## config.mk

```make
export PLATFORM = ihp-sg13g2
export DESIGN_NAME = ram_arbiter_flat
export DESIGN_NICKNAME = d
export VERILOG_FILES = /design/src/rtl/ram_arbiter_pkg.sv /design/src/rtl/ram_arbiter_if.sv /design/src/rtl/ram_arbiter_rr_pick.sv /design/src/rtl/ram_arbiter.sv /design/src/flat_wrapper.sv
export SDC_FILE = /design/constraint.sdc
export NUM_CORES = 1
export LEC_CHECK = 0
export BUFFER_PORTS_ARGS = -buffer_cell sg13g2_buf_2
export CORE_MARGIN = 20
export CORE_UTILIZATION = 29
export DETAILED_ROUTE_END_ITERATION = 10
export PLACE_DENSITY = 0.78
export SETUP_SLACK_MARGIN = 0.15
export SLEW_MARGIN = 10
export SYNTH_ARGS = -nofsm -noshare
export SYNTH_HDL_FRONTEND = slang
export SYNTH_SLANG_ARGS = --single-unit
```

## constraint.sdc

```tcl
create_clock -name clock -period 1.02 [get_ports clock]
set_input_delay 0.204 -clock clock [delete_from_list [all_inputs] [get_ports clock]]
set_output_delay 0.204 -clock clock [all_outputs]
set_load 0.01 [all_outputs]
```

## src/rtl/ram_arbiter_pkg.sv

```systemverilog
// Shared bus definitions: read-return owner tag and the data-RAM chip-select tag
// used by the instantiating top.
package bus_pkg;

   typedef enum logic [1:0] {
      OWNER_NONE = 2'd0,
      OWNER_A    = 2'd1,
      OWNER_B    = 2'd2
   } owner_t;

   localparam logic [3:0] BUS_TAG_DATA = 4'h8;

   function automatic owner_t other_port(input owner_t p);
      return (p == OWNER_A) ? OWNER_B : OWNER_A;
   endfunction

endpackage

```

## src/rtl/ram_arbiter_if.sv

```systemverilog
// One requester's bus: request/accept handshake plus one-cycle-latency read return.
interface ram_arbiter_if;
   logic        req;
   logic [31:0] addr;
   logic        wren;
   logic [31:0] wdata;
   logic [3:0]  wmask;
   logic        ready;
   logic        rvalid;
   logic [31:0] rdata;

   modport master (output req, addr, wren, wdata, wmask,
                   input  ready, rvalid, rdata);
   modport slave  (input  req, addr, wren, wdata, wmask,
                   output ready, rvalid, rdata);
endinterface

```

## src/rtl/ram_arbiter_rr_pick.sv

```systemverilog
// Combinational two-way round-robin pick; a port keeps the RAM for at most
// MAX_BURST consecutive grants while the other port is waiting.
module rr_pick
   import bus_pkg::*;
#(
   parameter int MAX_BURST = 4,
   localparam int RUN_W    = $clog2(MAX_BURST + 1)
) (
   input  logic             a_req_i,
   input  logic             b_req_i,
   input  owner_t           last_grant_i,
   input  logic [RUN_W-1:0] run_i,
   output owner_t           winner_o
);

   always_comb begin
      winner_o = OWNER_NONE;
      if (a_req_i && b_req_i) begin
         winner_o = (run_i < RUN_W'(MAX_BURST)) ? last_grant_i : other_port(last_grant_i);
      end else if (a_req_i) begin
         winner_o = OWNER_A;
      end else if (b_req_i) begin
         winner_o = OWNER_B;
      end
   end

endmodule

```

## src/rtl/ram_arbiter.sv

```systemverilog
// Shares one single-ported block RAM between two requesters with zero-cycle
// accept and routes the one-cycle-latency read data back to the issuing port.
module ram_arbiter
   import bus_pkg::*;
#(
   parameter int ADDR_WIDTH = 12,
   parameter int MAX_BURST  = 4
) (
   input  logic                  clock,
   input  logic                  reset_in,
   ram_arbiter_if.slave          a,
   ram_arbiter_if.slave          b,
   output logic [ADDR_WIDTH-1:0] ram_addr,
   output logic                  ram_cs,
   output logic                  ram_wren,
   output logic [31:0]           ram_wdata,
   output logic [3:0]            ram_wmask,
   input  logic [31:0]           ram_rdata
);

   localparam int RUN_W = $clog2(MAX_BURST + 1);

   owner_t           last_grant_q, last_grant_d;
   owner_t           rd_owner_q, rd_owner_d;
   logic [RUN_W-1:0] run_q, run_d;
   owner_t           pick;
   owner_t           grant;
   logic             a_rvalid;
   logic             b_rvalid;
   logic             unused_addr_bits;

   assign unused_addr_bits = ^{a.addr[31:ADDR_WIDTH], b.addr[31:ADDR_WIDTH]};

   rr_pick #(.MAX_BURST(MAX_BURST)) u_pick (
      .a_req_i      (a.req),
      .b_req_i      (b.req),
      .last_grant_i (last_grant_q),
      .run_i        (run_q),
      .winner_o     (pick)
   );

   // Reset blocks every grant so the RAM sees no strobe while state is being cleared.
   assign grant   = reset_in ? OWNER_NONE : pick;
   assign a.ready = (grant == OWNER_A);
   assign b.ready = (grant == OWNER_B);

   always_comb begin
      ram_cs       = 1'b0;
      ram_wren     = 1'b0;
      ram_addr     = '0;
      ram_wdata    = '0;
      ram_wmask    = '0;
      case (grant)
         OWNER_A: begin
            ram_cs    = 1'b1;
            ram_wren  = a.wren;
            ram_addr  = a.addr[ADDR_WIDTH-1:0];
            ram_wdata = a.wdata;
            ram_wmask = a.wmask;
         end
         OWNER_B: begin
            ram_cs    = 1'b1;
            ram_wren  = b.wren;
            ram_addr  = b.addr[ADDR_WIDTH-1:0];
            ram_wdata = b.wdata;
            ram_wmask = b.wmask;
         end
         default: ;
      endcase

      last_grant_d = last_grant_q;
      run_d        = '0;
      rd_owner_d   = OWNER_NONE;
      if (grant != OWNER_NONE) begin
         if (grant == last_grant_q) begin
            run_d = (run_q == RUN_W'(MAX_BURST)) ? run_q : run_q + RUN_W'(1);
         end else begin
            last_grant_d = grant;
            run_d        = RUN_W'(1);
         end
         if (!ram_wren) begin
            rd_owner_d = grant;
         end
      end
   end

   always_ff @(posedge clock) begin
      if (reset_in) begin
         last_grant_q <= OWNER_A;
         run_q        <= '0;
         rd_owner_q   <= OWNER_NONE;
      end else begin
         last_grant_q <= last_grant_d;
         run_q        <= run_d;
         rd_owner_q   <= rd_owner_d;
      end
   end

   // A read accepted just before reset must not surface during the reset cycle.
   assign a_rvalid = !reset_in && (rd_owner_q == OWNER_A);
   assign b_rvalid = !reset_in && (rd_owner_q == OWNER_B);
   assign a.rvalid = a_rvalid;
   assign b.rvalid = b_rvalid;
   assign a.rdata  = a_rvalid ? ram_rdata : '0;
   assign b.rdata  = b_rvalid ? ram_rdata : '0;

endmodule
```

## src/flat_wrapper.sv

```systemverilog
// flat-port wrapper written by rule: the top's interface ports become plain ports
module ram_arbiter_flat import bus_pkg::*;
#(
   parameter int ADDR_WIDTH = 12,
   parameter int MAX_BURST  = 4
)
  (clock, reset_in, ram_addr, ram_cs, ram_wren, ram_wdata, ram_wmask, ram_rdata, a_req, a_addr, a_wren, a_wdata, a_wmask, a_ready, a_rvalid, a_rdata, b_req, b_addr, b_wren, b_wdata, b_wmask, b_ready, b_rvalid, b_rdata);
  ram_arbiter_if a_i ();
  ram_arbiter_if b_i ();
  input  logic clock;
  input  logic reset_in;
  output logic [ADDR_WIDTH-1:0] ram_addr;
  output logic ram_cs;
  output logic ram_wren;
  output logic [31:0] ram_wdata;
  output logic [3:0] ram_wmask;
  input  logic [31:0] ram_rdata;
  input wire logic [$bits(a_i.req)-1:0] a_req;
  input wire logic [$bits(a_i.addr)-1:0] a_addr;
  input wire logic [$bits(a_i.wren)-1:0] a_wren;
  input wire logic [$bits(a_i.wdata)-1:0] a_wdata;
  input wire logic [$bits(a_i.wmask)-1:0] a_wmask;
  output wire logic [$bits(a_i.ready)-1:0] a_ready;
  output wire logic [$bits(a_i.rvalid)-1:0] a_rvalid;
  output wire logic [$bits(a_i.rdata)-1:0] a_rdata;
  input wire logic [$bits(b_i.req)-1:0] b_req;
  input wire logic [$bits(b_i.addr)-1:0] b_addr;
  input wire logic [$bits(b_i.wren)-1:0] b_wren;
  input wire logic [$bits(b_i.wdata)-1:0] b_wdata;
  input wire logic [$bits(b_i.wmask)-1:0] b_wmask;
  output wire logic [$bits(b_i.ready)-1:0] b_ready;
  output wire logic [$bits(b_i.rvalid)-1:0] b_rvalid;
  output wire logic [$bits(b_i.rdata)-1:0] b_rdata;
  assign a_i.req = a_req;
  assign a_i.addr = a_addr;
  assign a_i.wren = a_wren;
  assign a_i.wdata = a_wdata;
  assign a_i.wmask = a_wmask;
  assign a_ready = a_i.ready;
  assign a_rvalid = a_i.rvalid;
  assign a_rdata = a_i.rdata;
  assign b_i.req = b_req;
  assign b_i.addr = b_addr;
  assign b_i.wren = b_wren;
  assign b_i.wdata = b_wdata;
  assign b_i.wmask = b_wmask;
  assign b_ready = b_i.ready;
  assign b_rvalid = b_i.rvalid;
  assign b_rdata = b_i.rdata;
  ram_arbiter #(.ADDR_WIDTH(ADDR_WIDTH), .MAX_BURST(MAX_BURST)) u_core (.clock(clock), .reset_in(reset_in), .a(a_i), .b(b_i), .ram_addr(ram_addr), .ram_cs(ram_cs), .ram_wren(ram_wren), .ram_wdata(ram_wdata), .ram_wmask(ram_wmask), .ram_rdata(ram_rdata));
endmodule
```

# Word level (Yosys, flattened, before mapping)
# Cells that the tools add are included.
# op_classes
n_addsub	1
magnitude_cmp	1
n_eq_ne	8
muxes	15
bitwise_logic	2
n_reduce_logical	10
# ops
operator	n
32-bit 2-to-1 mux	2
32-bit case mux with 2 select lines	1
12-bit case mux with 2 select lines	1
2-bit 2-to-1 mux	6
4-bit case mux with 2 select lines	1
2-bit by 1-bit == test with 1-bit output, second input constant	3
3-bit OR reduction	2
2-bit == test, second input constant	2
2-bit OR reduction	2
3-bit by 1-bit adder with 3-bit output, second input constant	1
3-bit == test, second input constant	1
1-bit logical AND	3
3-bit < comparator, second input constant	1
1-bit 2-to-1 mux	3
2-bit == test	1
2-bit != test, second input constant	1
1-bit inverter	2
1-bit case mux with 2 select lines	1
2-bit AND reduction	1
2-bit nonzero test	1
1-bit logical NOT	1
# totals
reg_bits	7
inputBits	174
output_inout_bits	118
elab_cells	41

# Logic depth before layout (Yosys ltp)
# Gate-level depths: netlist (run 1).
# logic_depth
word_depth	8
mapped_depth	7
ltp_nobuf	5

# By module
# Synthesis (run 1) repeated with hierarchy kept, for this count alone.
# hier_totals
hier_cells	289
hier_area_um2	2890.3
# modules_own_cells
module	instances	cells_per_inst	area_per_inst_um2	seq_area_each_um2
ram_arbiter	1	282	2826.8	342.9
rr_pick	1	7	63.5	0.0

# Least setup slack after synthesis (run 1)
# No wires, ideal clock.
# synth_timing
path_kind	reg-to-output
from	register u_core.last_grant_q[0]
to	output port ram_addr[0]
arrival_ps	951
required_time_ps	816
path_slack_ps	-135
path_stages_with_launch	7
n_path_buf	2
cell_sequence	dfrbpq_1 -> nor2b_1 -> xnor2_1 -> a21o_1 -> buf_1 -> buf_2 -> o21ai_1
# synth_via
elab_chain_cells	7
word_cells_on_any_way	8
classes_between	3 x eq/ne; 5 x mux
# synth_lines
item	line_no	source
start, declared	ram_arbiter.sv:23	owner_t last_grant_q, last_grant_d;
start signal, assigned	ram_arbiter.sv:93	last_grant_q <= last_grant_d;
2-bit by 1-bit == test with 1-bit output	ram_arbiter_pkg.sv:14	return (p == OWNER_A) ? OWNER_B : OWNER_A;
2-bit 2-to-1 mux	ram_arbiter_pkg.sv:14	
2-bit 2-to-1 mux *	ram_arbiter_rr_pick.sv:19	winner_o = (run_i < RUN_W'(MAX_BURST)) ? last_grant_i : other_port(last_grant_i);
2-bit 2-to-1 mux *	ram_arbiter_rr_pick.sv:18	if (a_req_i && b_req_i) begin
2-bit 2-to-1 mux *	ram_arbiter.sv:43	assign grant = reset_in ? OWNER_NONE : pick;
2-bit == test or 2-bit by 1-bit == test with 1-bit output (tied branches)	ram_arbiter.sv:53	case (grant)
12-bit case mux with 2 select lines *	ram_arbiter.sv:53	
end, declared	flat_wrapper.sv:12	output logic [ADDR_WIDTH-1:0] ram_addr;
# Every way passes the cells marked *; elsewhere a longest branch is shown, timed or not.

# Worst setup path in the final report (run 1)
# layout_timing
from	register u_core.last_grant_q[0]
to	output port ram_wdata[8]
# layout_via
elab_chain_cells	7
word_cells_on_any_way	8
classes_between	3 x eq/ne; 5 x mux
# layout_lines
item	line_no	source
2-bit by 1-bit == test with 1-bit output	ram_arbiter_pkg.sv:14	
2-bit 2-to-1 mux	ram_arbiter_pkg.sv:14	
2-bit 2-to-1 mux *	ram_arbiter_rr_pick.sv:19	
2-bit 2-to-1 mux *	ram_arbiter_rr_pick.sv:18	
2-bit 2-to-1 mux *	ram_arbiter.sv:43	
2-bit == test or 2-bit by 1-bit == test with 1-bit output (tied branches)	ram_arbiter.sv:53	
32-bit case mux with 2 select lines *	ram_arbiter.sv:53	
end, declared	flat_wrapper.sv:15	output logic [31:0] ram_wdata;
# Marks and branches as above.

==> flow_metrics.tcl, run 1 <==
set metrics [dict create \
    drtPass1Iterations 4 \
    finalHoldViolCount 0 \
    critPathLaunchType "flip-flop" \
    crit_required_ns 0.82 \
    dr_wl_metal4_um 510 \
    rsz0062_at_grt "true" \
    drv_cap 0 \
    antenna_found_initial 0 \
    worst_pin_slew_ns 0.237 \
    finalSetupTns_ns -24.67 \
    r2r_end "u_core.rd_owner_q[1]$_SDFF_PP0_" \
    avgRoutedWirePerCell_um 26.5 \
    peakVddDrop_mv 2.25 \
    grt_use_total 0.100 \
    wl_metal3_mm 7.82 \
    die_x_um 141 \
    holdCritPathClass "input pin to flip-flop" \
    final_nets 797 \
    area_growth_pct 128 \
    violations "negative setup slack" \
    ctsHoldBuffers 0 \
    reg2reg_depth 7 \
    clk_path_buf_depth 2 \
    p_sw_frac 0.299 \
    regToRegSetupSlack_ns -0.11 \
    r2r-start "u_core.last_grant_q[0]$_SDFFE_PP1P_" \
    yosysUniqueCellTypes 22 \
    pwr-share-clk 0.127 \
    clk_latency_ns 0.16 \
    clkSinkCount 7 \
    drc 0 \
    placementRows 26 \
    finalCritPeriodShare 1.41 \
    portBuffers 251 \
    intPower_mw 1.01 \
    cts_tree "built" \
    finalPower_mw 1.45 \
    worstHoldStart "a_wren" \
    layout-drive-gt1-share 0.524 \
    synth_cells 296 \
    dp_hpwl_mm 13.6 \
    clk_transition_reported_paths_ns 0.04 \
    wl_mm 16.5 \
    end_kind "output port" \
    synth_area_mm2 0.00296 \
    die_h_um 141 \
    crit_start "u_core.last_grant_q[0]$_SDFFE_PP1P_" \
    max_freq_mhz 695 \
    cts_buffers 3 \
    cellLeakagePower_nw 278 \
    initial_core_util 0.299 \
    slew_headroom 0.906 \
    ios 292 \
    num_vias 3073 \
    drv_slew 0 \
    setup_viol 119 \
    dr.first_iter.drc_count 162 \
    yosysWarningCount 1 \
    crit_type "flip-flop to output port" \
    drv_fanout 0 \
    cts-root-buf "buf_4" \
    cts.htree.levels 1 \
    seq_power_share 0.273 \
    grt_pass1_wl_mm 21.8 \
    viasPerCell 4.94 \
    final_antenna_net_count 0 \
    metal2_length_mm 8.16 \
    core_area_mm2 0.00991 \
    status "finished, violations left" \
    grt_start_max_net_pins 9 \
    worst_slack_ns -0.420 \
    finClkSkew_ns 0.00276 \
    hold_end "u_core.rd_owner_q[0]$_SDFF_PP0_" \
    dieArea_mm2 0.0199 \
    grt_remaining_overflow 0 \
    ys_seq_area_frac 0.116 \
    period_needed_ns 1.44 \
    switching_power_uw 432 \
    tapCellCount 0 \
    synth_area_per_cell_um2 10.0 \
    place_ws_ns -0.235 \
    powerDensity_mw_per_mm2 214 \
    worstPathMaxFanout 7 \
    place_congestion 0.642 \
    synth.ff_latch_count 7 \
    whs_path_depth 2 \
    grt_pass1_vias 2988 \
    worstPathArrival_ns 1.24 \
    power_frac_comb 0.600 \
    antennaDiodeCount 0 \
]
state kept, by name (all words and copies together) (netlist names):
name	cells
u_core.last_grant_q	2
u_core.run_q	3
u_core.rd_owner_q	2
synth_stat cells:
cell type  instances  share of area
nand2b_1           3         0.0092
a21oi_1            2         0.0061
nor3_1             3         0.0092
buf_1             18          0.044
a221oi_1           2         0.0098
nand2_1            2         0.0049
nor2_1             4         0.0098
nand3b_1          50           0.21
nand4_1            1         0.0037
dfrbpq_1           7           0.12
buf_4              1         0.0049
nor2b_1            4          0.012
inv_1             57           0.10
a21o_1             3          0.013
o21ai_1           55           0.17
or2_1              2         0.0061
xnor2_1            3          0.015
tiehi              1         0.0024
mux2_1             2          0.012
a22oi_1            3          0.011
buf_2              6          0.018
and2_1            67           0.21
placed cells by master (no fill, tap or decap):
master | Yosys | final
buf_4 | 1 | 6
nand2_1 | 2 | 2
nor3_2 | 0 | 3
inv_8 | 0 | 1
mux2_1 | 2 | 2
inv_1 | 57 | 55
or2_1 | 2 | 2
nor2_1 | 4 | 4
buf_2 | 6 | 262
nor2b_2 | 0 | 4
o21ai_1 | 55 | 55
a21o_2 | 0 | 1
nand2b_1 | 3 | 3
a22oi_1 | 3 | 3
and2_1 | 67 | 67
buf_16 | 0 | 8
nand3b_1 | 50 | 50
a221oi_1 | 2 | 2
tiehi | 1 | 7
a21oi_1 | 2 | 2
buf_8 | 0 | 34
dfrbpq_1 | 7 | 2
a21o_1 | 3 | 2
xnor2_1 | 3 | 3
nand4_1 | 1 | 1
inv_2 | 0 | 2
dfrbpq_2 | 0 | 5
buf_1 | 18 | 34
layer usage:
metal | part of all wire | global-route usage | vias up
Metal2 | 0.49 | 0.243 | 1398
Metal1 | - | - | 1598
Metal4 | 0.031 | 0 | 0
Metal5 | 0 | 0 | -
Metal3 | 0.47 | 0.168 | 77
critical path, cell delays in order, from the launching register on:
cell and delay [ns]:
dfrbpq_2 0.19, nor2b_2 0.09, a221oi_1 0.24, buf_2 0.19
buf_8 0.10, nand3b_1 0.08, o21ai_1 0.07, buf_2 0.10
stage by stage:
step	utilization	hold slack (ns)	area, um^2	std cells
2_1_floorplan	-	0.276	3220	302
3_3_place_gp	0.592	0.346	5870	601
3_5_place_dp	0.592	0.349	5870	601
4_1_cts	0.626	0.176	6200	614
5_1_grt	0.682	0.179	6750	622
6_report	0.682	0.180	6750	622
power groups by stage:
stage	combinational (mW)	clock, mW	sequential [mW]
global placement	0.689	0	0.394
detailed placement	0.709	0	0.395
floorplan	0.314	0	0.394
CTS	0.752	0.189	0.393
finish	0.868	0.184	0.394
global route	0.925	0.197	0.395
cell type report:
| cell class | count | area (um^2) |
|---|---|---|
| Timing Repair Buffer | 341 | 3830 |
| Tie cell | 7 | 50.8 |
| Sequential cell | 7 | 352 |
| Fill cell | 493 | 3160 |
| Clock buffer | 3 | 43.5 |
| Clock inverter | 1 | 5.44 |
| Multi-Input combinational cell | 206 | 2140 |
| Inverter | 57 | 327 |
worst max path at each step:
stage	to	slack, ns	cells past startpoint
after floorplan	ram_wren	-0.06	6
after global placement	ram_addr[9]	-0.20	8
after detailed placement	ram_addr[10]	-0.23	8
after CTS	ram_addr[10]	-0.39	8
after global routing	ram_wdata[29]	-0.50	8
final	ram_wdata[8]	-0.42	7
cells by family (layout without fill, tap and decap cells):
| group | after synthesis | after routing | synth area share |
|---|---|---|---|
| AO/OA/AOI/OAI | 65 | 65 | 0.208 |
| XOR/XNOR | 3 | 3 | 0.0147 |
| buffers and inverters | 82 | 402 | 0.172 |
| flip-flops | 7 | 7 | 0.116 |
| multiplexers | 2 | 2 | 0.0122 |
| other | 1 | 7 | 0.00245 |
| AND/OR/NAND/NOR | 136 | 136 | 0.475 |
timing repair:
item | CTS | global route
resized for setup | 29 | 48
endpoints found under the hold margin | 0 | 0
setup buffers | 9 | 8
pin swaps | 15 | 22
endpoints found under the setup margin | 125 | 125
No activity file was read; power rests on OpenSTA's default activity.
==> inputs of run 2 (changes only) <==
SKIP_CTS_REPAIR_TIMING = 1   (was not set)
==> run 2 against run 1 <==
Against the previous run: the flow still finishes with violations (negative setup slack); core utilization down 3.6 points; hold slack better by 0.0021 ns; critical path depth unchanged; worst setup slack better by 0.018 ns; fmax up 1.2%; register-to-register slack better by 0.03 ns.
==> flow_metrics.tcl, run 2 (synthesized netlist as in run 1, its figures left out) <==
set metrics [dict create \
    grt.busiest_layer "Metal2" \
    grt_pass1_vias 2920 \
    worstPathMaxFanout 7 \
    r2r_end "u_core.rd_owner_q[1]$_SDFF_PP0_" \
    regToRegSetupSlack_ns -0.08 \
    worstPathArrival_ns 1.22 \
    use_metal4 0 \
    worstHoldStart "a_wren" \
    end_kind "output port" \
    clk_transition_reported_paths_ns 0.04 \
    grt_start_max_net_pins 9 \
    finalPower_mw 1.36 \
    slowest_stage "a221oi_1" \
    initial_core_util 0.299 \
    grt_use_metal3 0.166 \
    crit_start "u_core.last_grant_q[1]$_SDFFE_PP0P_" \
    layout-drive-gt1-share 0.506 \
    crit_required_ns 0.82 \
    path_buf_inv 3 \
    cts-root-buf "buf_4" \
    max_freq_mhz 703 \
    place_ws_ns -0.235 \
    timing.critical_path.mode_cell "buf_2" \
    finalSetupTns_ns -22.50 \
    slew_headroom 0.915 \
    drc 0 \
    r2r-start "u_core.last_grant_q[1]$_SDFFE_PP0P_" \
    finClkSkew_ns 0.00221 \
    reg2reg_depth 7 \
    area_growth_pct 116 \
    powerDensity_mw_per_mm2 213 \
    ios 292 \
    holdCritPathClass "input pin to flip-flop" \
    wl_metal3_mm 7.66 \
    final_antenna_net_count 0 \
    whs_path_depth 2 \
    worst_pin_slew_ns 0.213 \
    grt_pass1_wl_mm 21.0 \
    num_vias 2993 \
    setup_viol 117 \
    dr.first_iter.drc_count 183 \
    cellLeakagePower_nw 288 \
    status "finished, violations left" \
    finalHoldViolCount 0 \
    largest_register_ffs 3 \
    metal2_length_mm 7.67 \
    rsz0062_at_grt "true" \
    grt_use_total 0.0966 \
    cts.htree.levels 1 \
    period_needed_ns 1.42 \
    cts_tree "built" \
    dieArea_mm2 0.0199 \
    clkSinkCount 7 \
    placed_cell_area_mm2 0.00587 \
    die_x_um 141 \
    placementRows 26 \
    die_h_um 141 \
    violations "negative setup slack" \
    critPathLaunchType "flip-flop" \
    postLayoutCellArea_mm2 0.00639 \
    cts_buffers 3 \
    drtPass1Iterations 4 \
    final_cell_mix "buf_2 (263), and2_1 (67), inv_1 (55), o21ai_1 (55), nand3b_1 (50)" \
    whs_ns 0.182 \
    drv_cap 0 \
    peakVddDrop_mv 2.65 \
    drv_fanout 0 \
    worst_slack_ns -0.402 \
    critPathTopFamily "buffers and inverters" \
    metal2_usage 0.227 \
    grt_remaining_overflow 0 \
    wl_mm 15.9 \
    viasPerCell 4.84 \
    portBuffers 251 \
    dr_wl_metal4_um 539 \
    critical-path-max-stage-delay_ns 0.21 \
    reg_top3 "u_core.run_q x3, u_core.last_grant_q x2, u_core.rd_owner_q x2" \
    antennaDiodeCount 0 \
    core_area_mm2 0.00991 \
    crit_type "flip-flop to output port" \
    avgRoutedWirePerCell_um 25.6 \
    final_common_cell "buf_2" \
    hold_end "u_core.rd_owner_q[0]$_SDFF_PP0_" \
    place_congestion 0.642 \
    clk_path_buf_depth 2 \
    dp_hpwl_mm 13.6 \
    clk_latency_ns 0.16 \
    drv_slew 0 \
    antenna_found_initial 0 \
    final_nets 794 \
    regMostFlops "u_core.run_q" \
    path_cells "nor2b_2 -> a221oi_1 -> buf_2 -> buf_4 -> nand3b_1 -> o21ai_1 -> buf_2" \
    finalCritPeriodShare 1.39 \
    tapCellCount 0 \
]
## run 2: worst max path at each step
stage	slack, ns	depth (start not counted)	end
6_report	-0.40	7	ram_wdata[8]
5_1_grt	-0.49	7	ram_wdata[8]
4_1_cts	-0.43	8	ram_addr[10]
3_5_place_dp	-0.23	8	ram_addr[10]
3_3_place_gp	-0.20	8	ram_addr[9]
2_1_floorplan	-0.06	6	ram_wren
## run 2: power by group
group / internal (mW) / switching (mW)
sequential: 0.387 / 0.00740
combinational: 0.451 / 0.332
clock: 0.110 / 0.0720
## run 2: worst reg2reg max path, stage by stage, from the launching register on
cell      delay, ns
dfrbpq_2       0.20
nor2b_2        0.09
a221oi_1       0.21
buf_1          0.13
buf_1          0.10
nand3b_1       0.09
buf_1          0.07
nor2b_1        0.09
## run 2: cell type report
class / count / area, um^2
clock buffer: 3 / 43.5
timing repair buffer: 338 / 3480
multi-input combinational: 206 / 2140
sequential: 7 / 352
fill: 524 / 3520
tie: 7 / 50.8
inverter: 57 / 319
clock inverter: 1 / 5.44
## run 2: stage by stage
step	util	cells
final	0.645	619
after global routing	0.645	619
after CTS	0.597	605
after detailed placement	0.592	601
after global placement	0.592	601
after floorplan	-	302
## run 2: per-layer routing
metal   part of all wire  up-vias
Metal5                 0        -
Metal4             0.034        0
Metal3              0.48       67
Metal2              0.48     1338
Metal1                 -     1588
